`src/rtl/par_word_serializer_tx.sv`:
```
// Parallel-word to serial transmitter with frame qualifier and done pulse.
// Optional even-parity trailer bit when TX_PARITY_EN is defined.
module par_word_serializer_tx #(
  parameter int WIDTH     = 4,
  parameter bit MSB_FIRST = 1'b1
) (
  input  logic             clk,
  input  logic             rst,
  input  logic [WIDTH-1:0] data_in,
  input  logic             load,
  output logic             ready,
  output logic             ser_out,
  output logic             frame,
  output logic             done
);

`ifdef TX_PARITY_EN
  localparam int NBITS = WIDTH + 1;
`else
  localparam int NBITS = WIDTH;
`endif
  localparam int CW = $clog2(WIDTH + 1);

  typedef enum logic [1:0] {
    S_IDLE,
    S_SHIFT,
    S_DONE
  } state_t;

  state_t           r_state;
  state_t           w_state_n;
  logic [WIDTH-1:0] r_sh;
  logic [WIDTH-1:0] w_sh_n;
  logic [CW-1:0]    r_cnt;
  logic [CW-1:0]    w_cnt_n;
  logic             r_ready;
  logic             w_ready_n;
  logic             r_ser;
  logic             w_ser_n;
  logic             r_frame;
  logic             w_frame_n;
  logic             r_done;
  logic             w_done_n;
  logic             w_last;
  logic             w_head;
  logic             w_first;
  logic [WIDTH-1:0] w_load_sh;
  logic [WIDTH-1:0] w_step_sh;
`ifdef TX_PARITY_EN
  logic             r_par;
  logic             w_par_n;
`endif

  assign w_last = (r_cnt == '0);

  // First bit goes straight to ser_out; the rest stay in the shifter.
  assign w_first   = MSB_FIRST ? data_in[WIDTH-1] : data_in[0];
  assign w_load_sh = MSB_FIRST ? (data_in << 1) : (data_in >> 1);
  assign w_head    = MSB_FIRST ? r_sh[WIDTH-1] : r_sh[0];
  assign w_step_sh = MSB_FIRST ? (r_sh << 1) : (r_sh >> 1);

  always_ff @(posedge clk or posedge rst) begin
    if (rst) r_state <= S_IDLE;
    else     r_state <= w_state_n;
  end

  always_comb begin
    w_state_n = r_state;
    unique case (r_state)
      S_IDLE:  if (load)   w_state_n = S_SHIFT;
      S_SHIFT: if (w_last) w_state_n = S_DONE;
      S_DONE:              w_state_n = S_IDLE;
      default:             w_state_n = S_IDLE;
    endcase
  end

  always_comb begin
    w_sh_n    = r_sh;
    w_cnt_n   = r_cnt;
    w_ser_n   = 1'b0;
    w_frame_n = 1'b0;
    w_done_n  = 1'b0;
    w_ready_n = 1'b0;
`ifdef TX_PARITY_EN
    w_par_n   = r_par;
`endif
    unique case (r_state)
      S_IDLE: begin
        w_ready_n = 1'b1;
        if (load) begin
          w_ready_n = 1'b0;
          w_frame_n = 1'b1;
          w_ser_n   = w_first;
          w_sh_n    = w_load_sh;
          w_cnt_n   = CW'(NBITS - 1);
`ifdef TX_PARITY_EN
          w_par_n   = ^data_in;
`endif
        end
      end
      S_SHIFT: begin
        if (w_last) begin
          w_done_n = 1'b1;
        end else begin
          w_frame_n = 1'b1;
          w_ser_n   = w_head;
          w_sh_n    = w_step_sh;
          w_cnt_n   = r_cnt - CW'(1);
`ifdef TX_PARITY_EN
          if (r_cnt == CW'(1)) w_ser_n = r_par;
`endif
        end
      end
      S_DONE: begin
        w_ready_n = 1'b1;
      end
      default: begin
        w_ready_n = 1'b1;
      end
    endcase
  end

  always_ff @(posedge clk or posedge rst) begin
    if (rst) begin
      r_sh    <= '0;
      r_cnt   <= '0;
      r_ready <= 1'b1;
      r_ser   <= 1'b0;
      r_frame <= 1'b0;
      r_done  <= 1'b0;
`ifdef TX_PARITY_EN
      r_par   <= 1'b0;
`endif
    end else begin
      r_sh    <= w_sh_n;
      r_cnt   <= w_cnt_n;
      r_ready <= w_ready_n;
      r_ser   <= w_ser_n;
      r_frame <= w_frame_n;
      r_done  <= w_done_n;
`ifdef TX_PARITY_EN
      r_par   <= w_par_n;
`endif
    end
  end

  assign ready   = r_ready;
  assign ser_out = r_ser;
  assign frame   = r_frame;
  assign done    = r_done;

endmodule
```
`config.mk`:
```
export PLATFORM = ihp-sg13g2
export DESIGN_NAME = par_word_serializer_tx
export DESIGN_NICKNAME = d
export VERILOG_FILES = /design/src/rtl/par_word_serializer_tx.sv
export SDC_FILE = /design/constraint.sdc
export NUM_CORES = 1
export LEC_CHECK = 0
export ABC_CLOCK_PERIOD_IN_PS = 1000
export BUFFER_PORTS_ARGS = -buffer_cell sg13g2_buf_2
export CORE_AREA = 20 20 83 86
export CTS_CLUSTER_DIAMETER = 50
export DETAILED_ROUTE_END_ITERATION = 10
export DIE_AREA = 0 0 103 106
export PLACE_DENSITY_LB_ADDON = 0.12
export SYNTH_ARGS = -nofsm -noshare
export SYNTH_HDL_FRONTEND = slang
export SYNTH_SLANG_ARGS = --single-unit
```
`constraint.sdc`:
```
create_clock -name clk -period 1 [get_ports clk]
set_input_delay 0.1 -clock clk [delete_from_list [all_inputs] [get_ports clk]]
set_output_delay 0.1 -clock clk [all_outputs]
set_load 0.005 [all_outputs]
```
=== Yosys cells after proc, flatten, opt, wreduce, memory -nomap -nowiden ===
Index checks and enable logic that the tools add are counted.

* Input port bits: 7
* Output and inout port bits: 4
* Logic and storage cells: 36
* Register bits: 13

* Mux-type cells: 19
* Equal/unequal tests: 4
* $add $sub $neg: 1
* Reduce and logical (&&, ||, !) cells: 5

{| class="wikitable"
|+ Operator list
! kind !! count
|-
| $mux W4 || 2
|-
| $pmux W4 S2 || 1
|-
| $mux W1 || 7
|-
| $mux W3 || 2
|-
| $ne A2 B2 Y1 const B || 3
|-
| $pmux W1 S2 || 3
|-
| $pmux W3 S2 || 1
|-
| $mux W2 || 2
|-
| $pmux W2 S2 || 1
|-
| $logic_not A3 Y1 || 1
|-
| $reduce_and A3 Y1 || 1
|-
| $sub A3 B1 Y3 const B || 1
|-
| $eq A2 B1 Y1 const B || 1
|-
| $logic_not A2 Y1 || 1
|-
| $reduce_and A2 Y1 || 1
|-
| $reduce_bool A2 Y1 || 1
|}

=== Longest topological paths before layout ===
Gate-level depths: netlist of the first run.

* Depth in word-level cells: 3
* Depth in mapped cells: 3
* Depth with buffers taken out: 3

=== Worst setup path before layout of the first run ===
OpenSTA, ideal clock, no wires.

* Path kind: register to register
* Start point: register r_state[0]
* End point: register r_sh[2]
* Stages on the path, launching flop included: 4
* Slack: 0.106 ns
* Data required time: 0.878 ns
* Clock period less this slack: 0.894 ns
* Setup time: 0.122 ns
* Arrival: 0.772 ns
* Cell sequence: dfrbpq_1 nor2b_1 a221oi_1 mux2_1

* Cells in the longest elaborated chain, start to end: 3
* Elaborated cells on any way between the ends: 7
* Classes of those cells: 3 x eq/ne; 1 x mux; 3 x reduce/logical

{| class="wikitable"
|+ RTL lines
! what !! RTL line !! source
|-
| start: declaration || 30 || <nowiki>state_t r_state;</nowiki>
|-
| start signal: assignment || 64 || <nowiki>else r_state <= w_state_n;</nowiki>
|-
| $eq A2 B1 Y1 / $logic_not A2 Y1 (equally long branches) || 87 || <nowiki>unique case (r_state)</nowiki>
|-
| $ne A2 B2 Y1 (no line) / $reduce_bool A2 Y1 (equally long branches) || -- ||
|-
| $reduce_and A3 Y1 (no line) || -- ||
|-
| end signal: assignment || 135 || <nowiki>r_sh <= w_sh_n;</nowiki>
|-
| end: declaration || 32 || <nowiki>logic [WIDTH-1:0] r_sh;</nowiki>
|}

Parallel ways exist; a longest one is shown, timed or not.
A chain may end at the register's enable or synchronous reset.

=== Worst setup path after layout of the first run ===
* Start point: register r_state[0]
* End point: register r_sh[3]

Same word-level chain as after synthesis.

==> metrics.yaml, run 1 <==
cts_hold_buf: 0
synth-seq-area-share_pct: 60.7
route.detailed.wl_per_inst_um: 23.9
wl_um: 1580
post-route-drc-count: 0
routedLengthmetal2_um: 769
setup_viol: 0
design_area_um2: 1120
worst_setup_path_end_kind: "flip-flop"
synth_nets: 56
critPathKind: "reg2reg"
synth-main-ff-cell: "dfrbpq_1"
tritoncts_num_sinks: 12
regToRegSetupSlack_ns: 0.11
die_area_um2: 10900
wl_metal3_um: 810
clock.fmax_ghz: 1.13
cts.clk_slew.worst_paths_ns: 0.07
slew_viol_final: 0
cts_root_buf: "buf_2"
antenna_violating_nets_post_route: 0
floorplan.rows: 16
p_per_area_nw_per_um2: 1450
number_of_nets_in_the_final_layout: 75
antenna_cells: 0
post_cts_sizing_count: 0
drt-pass1-iter-count: 3
post_cts_setup_repair_bufs: 0
critical_path.n_buffers_inverters: 1
ir_drop_uv: 6530
synthDistinctLibCells: 14
area.growth.synth_to_final_pct: 15.5
synthMostInstantiatedCell: "dfrbpq_1"
detailroute.wirelength.metal4_um: 0
synth_area_um2: 969
fin_crit_ns: 0.887
total_power_uw: 1620
detailedPlacementHpwl_um: 1240
worstSkewPairLatency_ns: 0.17
path_cells: "nor2b_1, a221oi_1, buf_2, mux2_1"
fin_skew_ns: 0.00855
placedInstanceArea_um2: 1090
critPathTopFamily: "flip-flops"
ys_warn_count: 1
postSynthCellCount: 49
status: "finished, final reports clean"
n_tap_cell: 0
max_fanout_violation_count: 0
ff_latch_area_um2: 588
vias_per_cell: 5.59
synth_top_area_share_pct: 60.7
multiInputGateArea_um2: 337
maximum_number_of_pins_on_one_net_before_global_route_repair: 9
floorplan.die.width_um: 103
final_layout_size_suffix_gt1_share_pct: 22.7
synth_top_area_cell: "dfrbpq_1"
globalplace.congestion: 0.472
timing_worst_slew_pin_value_ns: 0.245
cap_viol_max_count: 0
postSynthAreaPerCell_um2: 19.8
die_height_um: 106
floorplan.initialDensity_pct: 25.7
antenna_found_initial: 0
tritoncts.num_buffers: 3
fin_tns_setup_ns: 0
tritoncts: "built"
io_pins: 11
grt_usage_pct: 2.35
worstHoldPathType: "in2reg"
grt_first_pass_wirelength_um: 2580
timing.critical_path.slowest_stage_cell: "dfrbpq_1"
cts_max_path_buffers: 2
crit_path_start_kind: "flip-flop"
port_buffers: 10
rsz0062_at_grt: "no"
path_depth: 4
floorplan.core_area_um2: 3770
leak_pwr_uw: 0.168
path_max_fanout: 6
clock_tree.htree_level_count: 1
netlist_top_cells_area: "dfrbpq_1 61%, mux2_1 9.4%, a21o_1 5.2%"
final_clock_period_utilization_by_the_worst_path_pct: 88.7
cell_depth_of_the_worst_min_delay_path: 3
synth.cells.most_frequent: "12 x dfrbpq_1, 8 x inv_1, 5 x a21oi_1, 5 x mux2_1, 4 x a21o_1"
dpl.cell_count: 63
nFillCells: 265
grt_overflow_total: 0
cp_data_arrival_time_ns: 0.94
fin_cells: 66
worst_slew_margin_rel_pct: 90.2
dr_iter_0_viols: 13
cpPeakStageDelay_ns: 0.24
final_hold_viol_count: 0
dr_total_vias: 369
flops_latches_synth: 12
r2r.worst_path.cells: 4
via_count_of_the_first_global_routing_pass: 421
critPathRequiredTime_ns: 1.05
-- cell families after synthesis --
family / after synthesis / share of synthesized area, %
mux: 5 / 9.36
buf+inv: 8 / 4.49
simple gates: 12 / 11.6
flops: 12 / 60.7
compound gates: 12 / 13.9
-- cell type report --
type | instances | area share (%)
Inverter | 8 | 3.89
Sequential cell | 12 | 52.5
Multi-Input combinational cell | 29 | 30.1
Timing Repair Buffer | 14 | 11.0
Clock buffer | 3 | 2.43
-- routing by layer --
| metal | up-vias | share of wire (%) | track usage, % |
|---|---|---|---|
| Metal1 | 209 | - | - |
| Metal2 | 160 | 49 | 5.15 |
| Metal3 | 0 | 51 | 4.34 |
| Metal4 | 0 | 0 | 0 |
| Metal5 | - | 0 | 0 |
-- stage by stage --
stage                     setup WS [ns]  utilization (%)  hold slack [ns]
after floorplan                   0.106                -            0.206
after global placement            0.102             28.9            0.279
after detailed placement          0.102             28.9            0.276
after CTS                        0.0737             29.6            0.115
after global routing             0.0424             29.7            0.122
final                             0.113             29.7            0.117
-- state kept, by name, summed over array words and instances, names as in the netlist --
signal / flops
frame: 1
ser_out: 1
r_cnt: 3
done: 1
r_state: 2
r_sh: 3
ready: 1
-- worst min-delay path, stage by stage --
cell	delay [ns]
buf_2	0.06
nand2_1	0.04
a21oi_1	0.05
-- report_power, final --
| group | internal (uW) | switching, uW |
|---|---|---|
| clock network | 60.1 | 94.3 |
| registers | 906 | 79.9 |
| logic | 280 | 198 |
| total | 1250 | 372 |
-- worst paths after layout --
check | start | end
worst max register to register | r_state[0]$_DFFE_PP0P_ | r_sh[3]$_DFFE_PP0P_
worst min-delay path | data_in[3] | ser_out$_DFF_PP0_
max in group asynchronous | rst | r_state[1]$_DFFE_PP0P_
worst max-delay path | r_state[0]$_DFFE_PP0P_ | r_sh[3]$_DFFE_PP0P_
min in group asynchronous | rst | r_cnt[2]$_DFFE_PP0P_
worst min register to register | r_cnt[2]$_DFFE_PP0P_ | r_cnt[2]$_DFFE_PP0P_
-- layout by cell type, fill, tap and decap left out --
| cell type | Yosys | final |
|---|---|---|
| dfrbpq_1 | 12 | 12 |
| and2_1 | 2 | 2 |
| buf_2 | 0 | 15 |
| inv_1 | 8 | 8 |
| nand2_1 | 1 | 1 |
| a21o_1 | 4 | 4 |
| nor2_1 | 1 | 1 |
| nor3_1 | 1 | 1 |
| nor2b_1 | 3 | 3 |
| nand3b_1 | 2 | 2 |
| mux2_1 | 5 | 5 |
| o21ai_1 | 1 | 1 |
| a221oi_1 | 2 | 2 |
| buf_1 | 0 | 2 |
| nand2b_1 | 2 | 2 |
| a21oi_1 | 5 | 5 |
Note: power is estimated with default switching activity, not from simulation.
==> run 2: changes to the inputs <==
--- a/config.mk
+++ b/config.mk
@@ -7,10 +7,10 @@
 export LEC_CHECK = 0
 export ABC_CLOCK_PERIOD_IN_PS = 1000
 export BUFFER_PORTS_ARGS = -buffer_cell sg13g2_buf_2
-export CORE_AREA = 20 20 83 86
+export CORE_MARGIN = 20
+export CORE_UTILIZATION = 25
 export CTS_CLUSTER_DIAMETER = 50
 export DETAILED_ROUTE_END_ITERATION = 10
-export DIE_AREA = 0 0 103 106
 export PLACE_DENSITY_LB_ADDON = 0.12
 export SYNTH_ARGS = -nofsm -noshare
 export SYNTH_HDL_FRONTEND = slang
==> run 2 against run 1 <==
Effect of this change:
- via count is 1.1% higher
- non-clock buffer count is the same
- routed wire length shrank 2.1%
- critical path depth unchanged
- first-iteration DRC count grew to 3.4 times the previous value
- sequential share of layout area increased by 0.085 points
- core utilization up 2.2 points
- critical endpoint is now r_sh[2]$_DFFE_PP0P_
- largest cell class unchanged
- largest power group unchanged
==> metrics.yaml, run 2 (synthesis results as in run 1) <==
status: "finished, final reports clean"
regToRegSetupSlack_ns: 0.1
slew_viol_final: 0
antenna_found_initial: 0
vias_per_cell: 5.65
worstReg2RegStart: "r_cnt[0]$_DFFE_PP0P_"
crit_path_end: "r_sh[2]$_DFFE_PP0P_"
final_clock_period_utilization_by_the_worst_path_pct: 90.2
wl_metal3_um: 765
area.growth.synth_to_final_pct: 15.4
setup_viol: 0
post_cts_setup_repair_bufs: 0
floorplan.die.width_um: 102
p_seq_share_pct: 60.9
layout_common_cells: "14 x buf_2, 12 x dfrbpq_1, 8 x inv_1"
die_area_um2: 10500
routedLengthmetal2_um: 780
antenna_violating_nets_post_route: 0
dpl.cell_count: 63
drt-pass1-iter-count: 2
p_per_area_nw_per_um2: 1440
layout_commonest_cell: "buf_2"
total_power_uw: 1610
power.switching_fraction_pct: 23.0
antenna_cells: 0
tritoncts_num_sinks: 12
io_pins: 11
grt_overflow_total: 0
floorplan.rows: 15
tritoncts.num_buffers: 3
grt_usage_pct: 2.29
critPathRequiredTime_ns: 1.05
dr_iter_0_viols: 44
r2r.worst_path.cells: 4
cts_max_path_buffers: 2
timing_worst_slew_pin_value_ns: 0.217
via_count_of_the_first_global_routing_pass: 418
die_height_um: 102
clock_tree.htree_level_count: 1
maximum_number_of_pins_on_one_net_before_global_route_repair: 9
rsz0062_at_grt: "no"
switching_power_uw: 371
p_comb_share_pct: 29.7
fin_skew_ns: 0.00792
detailedPlacementHpwl_um: 1240
dr_total_vias: 373
globalplace.congestion: 0.479
port_buffers: 10
fin_cells: 66
worstSkewPairLatency_ns: 0.17
max_fanout_violation_count: 0
wl_um: 1550
detailroute.wirelength.metal4_um: 0
post_cts_sizing_count: 0
cp_data_arrival_time_ns: 0.95
critPathKind: "reg2reg"
crit_path_start_kind: "flip-flop"
final_layout_size_suffix_gt1_share_pct: 21.2
fin_tns_setup_ns: 0
worst_setup_path_end_kind: "flip-flop"
cts.clk_slew.worst_paths_ns: 0.07
floorplan.initialDensity_pct: 27.6
leak_pwr_uw: 0.153
floorplan.core_area_um2: 3510
cap_viol_max_count: 0
worst_r2r_endpoint: "r_sh[2]$_DFFE_PP0P_"
worstHoldPathType: "in2reg"
n_tap_cell: 0
post-route-drc-count: 0
tritoncts: "built"
ir_drop_uv: 3790
cts_hold_buf: 0
cp-startpoint: "r_cnt[0]$_DFFE_PP0P_"
route.detailed.wl_per_inst_um: 23.4
top_regs: "r_cnt: 3 flops, r_sh: 3 flops, r_state: 2 flops"
path_max_fanout: 5
final_hold_viol_count: 0
number_of_nets_in_the_final_layout: 75
internal_portion_of_total_power_uw: 1240
fin_crit_ns: 0.902
worst_slew_margin_rel_pct: 91.4
grt_first_pass_wirelength_um: 2490
cts_root_buf: "buf_2"
clock.fmax_ghz: 1.11
clkPwrFrac_pct: 9.4
## run 2: changes by cell type in the layout (fill, tap and decap cells not counted)
cell	change
buf_1	+1
buf_2	-1
## run 2: cell type report
cell class                      instances  area (um2)
Fill cell                             243        2390
Sequential cell                        12         588
Inverter                                8        43.5
Multi-Input combinational cell         29         337
Clock buffer                            3        27.2
Timing Repair Buffer                   14         122
## run 2: power by group through the flow
| stage | registers, uW | logic [uW] | clock network (uW) |
|---|---|---|---|
| 2_1_floorplan | 989 | 329 | 0 |
| 3_3_place_gp | 997 | 492 | 0 |
| 3_5_place_dp | 1000 | 480 | 0 |
| 4_1_cts | 984 | 487 | 158 |
| 5_1_grt | 998 | 541 | 172 |
| 6_report | 982 | 478 | 152 |
## run 2: per-layer routing
| metal | up-vias | share of wire, % | global-route usage (%) |
|---|---|---|---|
| Metal1 | 209 | - | - |
| Metal2 | 164 | 50 | 5.11 |
| Metal3 | 0 | 49 | 4.17 |
| Metal4 | 0 | 0 | 0 |
| Metal5 | - | 0 | 0 |
## run 2: worst min-delay path by stage
stage                          start                end  slack (ns)  cells past startpoint
after global routing      data_in[3]  ser_out$_DFF_PP0_         0.1                      3
after detailed placement  data_in[3]  ser_out$_DFF_PP0_        0.28                      3
after global placement    data_in[3]  ser_out$_DFF_PP0_        0.28                      3
after floorplan           data_in[3]  ser_out$_DFF_PP0_        0.21                      2
after CTS                 data_in[3]  ser_out$_DFF_PP0_         0.1                      3
final                     data_in[3]  ser_out$_DFF_PP0_        0.10                      3
## run 2: per-stage QoR
step           utilization, %  setup WS [ns]  area, um2  hold WS [ns]
2_1_floorplan               -          0.106        969         0.206
3_3_place_gp             31.1          0.127       1090         0.277
3_5_place_dp             31.1          0.111       1090         0.279
4_1_cts                  31.8          0.105       1120        0.0990
5_1_grt                  31.8         0.0462       1120        0.0972
6_report                 31.8         0.0985       1120         0.103
## run 2: worst max-delay path: stages (launching register included)
cell,delay (ns)
dfrbpq_1,0.24
nor2_1,0.09
a221oi_1,0.12
buf_1,0.15
mux2_1,0.18
==> run 3: changes to the inputs <==
--- a/config.mk
+++ b/config.mk
@@ -11,7 +11,7 @@
 export CORE_UTILIZATION = 25
 export CTS_CLUSTER_DIAMETER = 50
 export DETAILED_ROUTE_END_ITERATION = 10
-export PLACE_DENSITY_LB_ADDON = 0.12
+export PLACE_DENSITY = 0.47
 export SYNTH_ARGS = -nofsm -noshare
 export SYNTH_HDL_FRONTEND = slang
 export SYNTH_SLANG_ARGS = --single-unit
==> run 3 against run 2 <==
Effect of this change:
- register-to-register slack about the same
- fmax increased by 0.38%
- cell count unchanged
- sequential power increased by 0.6%
- design area unchanged
- count of clock-buffer cells in the layout unchanged
- combinational power decreased by 2%
- via count decreased by 0.27%
==> metrics.yaml, run 3 (synthesis results as in run 1) <==
status: "finished, final reports clean"
vias_per_cell: 5.64
fin_crit_ns: 0.898
floorplan.core_area_um2: 3510
antenna_cells: 0
fin_tns_setup_ns: 0
antenna_violating_nets_post_route: 0
drt-pass1-iter-count: 2
number_of_nets_in_the_final_layout: 75
worstHoldPathType: "in2reg"
layout_commonest_cell: "buf_2"
detailroute.wirelength.metal4_um: 7
design_area_um2: 1120
power.switching_fraction_pct: 22.4
dpl.cell_count: 63
tritoncts.num_buffers: 3
grt_usage_pct: 2.08
worstSkewPairLatency_ns: 0.16
final_hold_viol_count: 0
placedInstanceArea_um2: 1090
cts_root_buf: "buf_2"
p_per_area_nw_per_um2: 1430
io_pins: 11
tritoncts_num_sinks: 12
wl_um: 1440
clock.fmax_ghz: 1.11
floorplan.rows: 15
clkPwrFrac_pct: 9.0
final_clock_period_utilization_by_the_worst_path_pct: 89.8
cp_data_arrival_time_ns: 0.95
n_tap_cell: 0
post_cts_setup_repair_bufs: 0
post_cts_sizing_count: 0
cts_max_path_buffers: 2
post-route-drc-count: 0
critPathRequiredTime_ns: 1.05
slew_viol_final: 0
floorplan.die.width_um: 102
worst_setup_path_end_kind: "flip-flop"
max_fanout_violation_count: 0
clock_tree.htree_level_count: 1
route.detailed.wl_per_inst_um: 21.8
leak_pwr_uw: 0.153
switching_power_uw: 359
utilization_pct: 31.8
port_buffers: 10
detailedPlacementHpwl_um: 1190
setup_viol: 0
routedLengthmetal2_um: 684
floorplan.initialDensity_pct: 27.6
internal_portion_of_total_power_uw: 1240
die_area_um2: 10500
globalplace.congestion: 0.488
wl_metal3_um: 749
r2r.worst_path.cells: 4
dp_worst_setup_slack_ns: 0.110
cts.clk_slew.worst_paths_ns: 0.06
area.growth.synth_to_final_pct: 15.4
rsz0062_at_grt: "no"
cap_viol_max_count: 0
tritoncts: "built"
grt_overflow_total: 0
crit_path_start_kind: "flip-flop"
grt_first_pass_wirelength_um: 2280
cell_depth_of_the_worst_min_delay_path: 3
dr_iter_0_viols: 6
critPathKind: "reg2reg"
fin_skew_ns: 0.00249
antenna_found_initial: 0
p_seq_share_pct: 61.7
die_height_um: 102
ir_drop_uv: 4450
final_layout_size_suffix_gt1_share_pct: 21.2
via_count_of_the_first_global_routing_pass: 379
worst_slew_margin_rel_pct: 90.7
cts_hold_buf: 0
layout_common_cells: "14 x buf_2, 12 x dfrbpq_1, 8 x inv_1"
p_comb_share_pct: 29.3
fin_ws_ns: 0.102
fin_cells: 66
timing_worst_slew_pin_value_ns: 0.232
top_regs: "r_cnt: 3 flops, r_sh: 3 flops, r_state: 2 flops"
path_max_fanout: 7
dr_total_vias: 372
maximum_number_of_pins_on_one_net_before_global_route_repair: 9
-- run 3: critical path, stage by stage, from the launching register on --
cell,delay [ns]
dfrbpq_1,0.23
nor2b_1,0.10
a221oi_1,0.13
buf_1,0.15
mux2_1,0.18
-- run 3: power groups by stage --
stage	combinational [uW]	clock (uW)	sequential, uW
floorplan	329	0	989
global placement	484	0	1000
detailed placement	474	0	1000
CTS	477	152	988
global route	523	165	1000
finish	468	145	988
-- run 3: final timing paths --
kind / from / to / slack [ns]
worst min-delay path: data_in[3] / ser_out$_DFF_PP0_ / 0.10
worst min register to register: r_cnt[2]$_DFFE_PP0P_ / r_cnt[2]$_DFFE_PP0P_ / 0.29
min in group asynchronous: rst / r_sh[1]$_DFFE_PP0P_ / 0.22
max in group asynchronous: rst / frame$_DFF_PP0_ / 0.57
worst max register to register: r_state[0]$_DFFE_PP0P_ / r_sh[3]$_DFFE_PP0P_ / 0.10
worst max-delay path: r_state[0]$_DFFE_PP0P_ / r_sh[3]$_DFFE_PP0P_ / 0.10
-- run 3: routing by layer --
layer	global-route usage (%)	part of all wire, %	up-vias
Metal5	0	0	-
Metal4	0	0.49	0
Metal3	3.97	52	2
Metal2	4.37	47	159
Metal1	-	-	211
-- run 3: stage by stage --
stage | power, uW | hold slack (ns)
6_report | 1600 | 0.103
5_1_grt | 1690 | 0.0925
4_1_cts | 1620 | 0.0965
3_5_place_dp | 1480 | 0.274
3_3_place_gp | 1490 | 0.276
2_1_floorplan | 1320 | 0.206
-- run 3: cell type report --
class	instances	area [um2]
Clock buffer	3	27.2
Fill cell	237	2390
Inverter	8	43.5
Multi-Input combinational cell	29	337
Sequential cell	12	588
Timing Repair Buffer	14	122
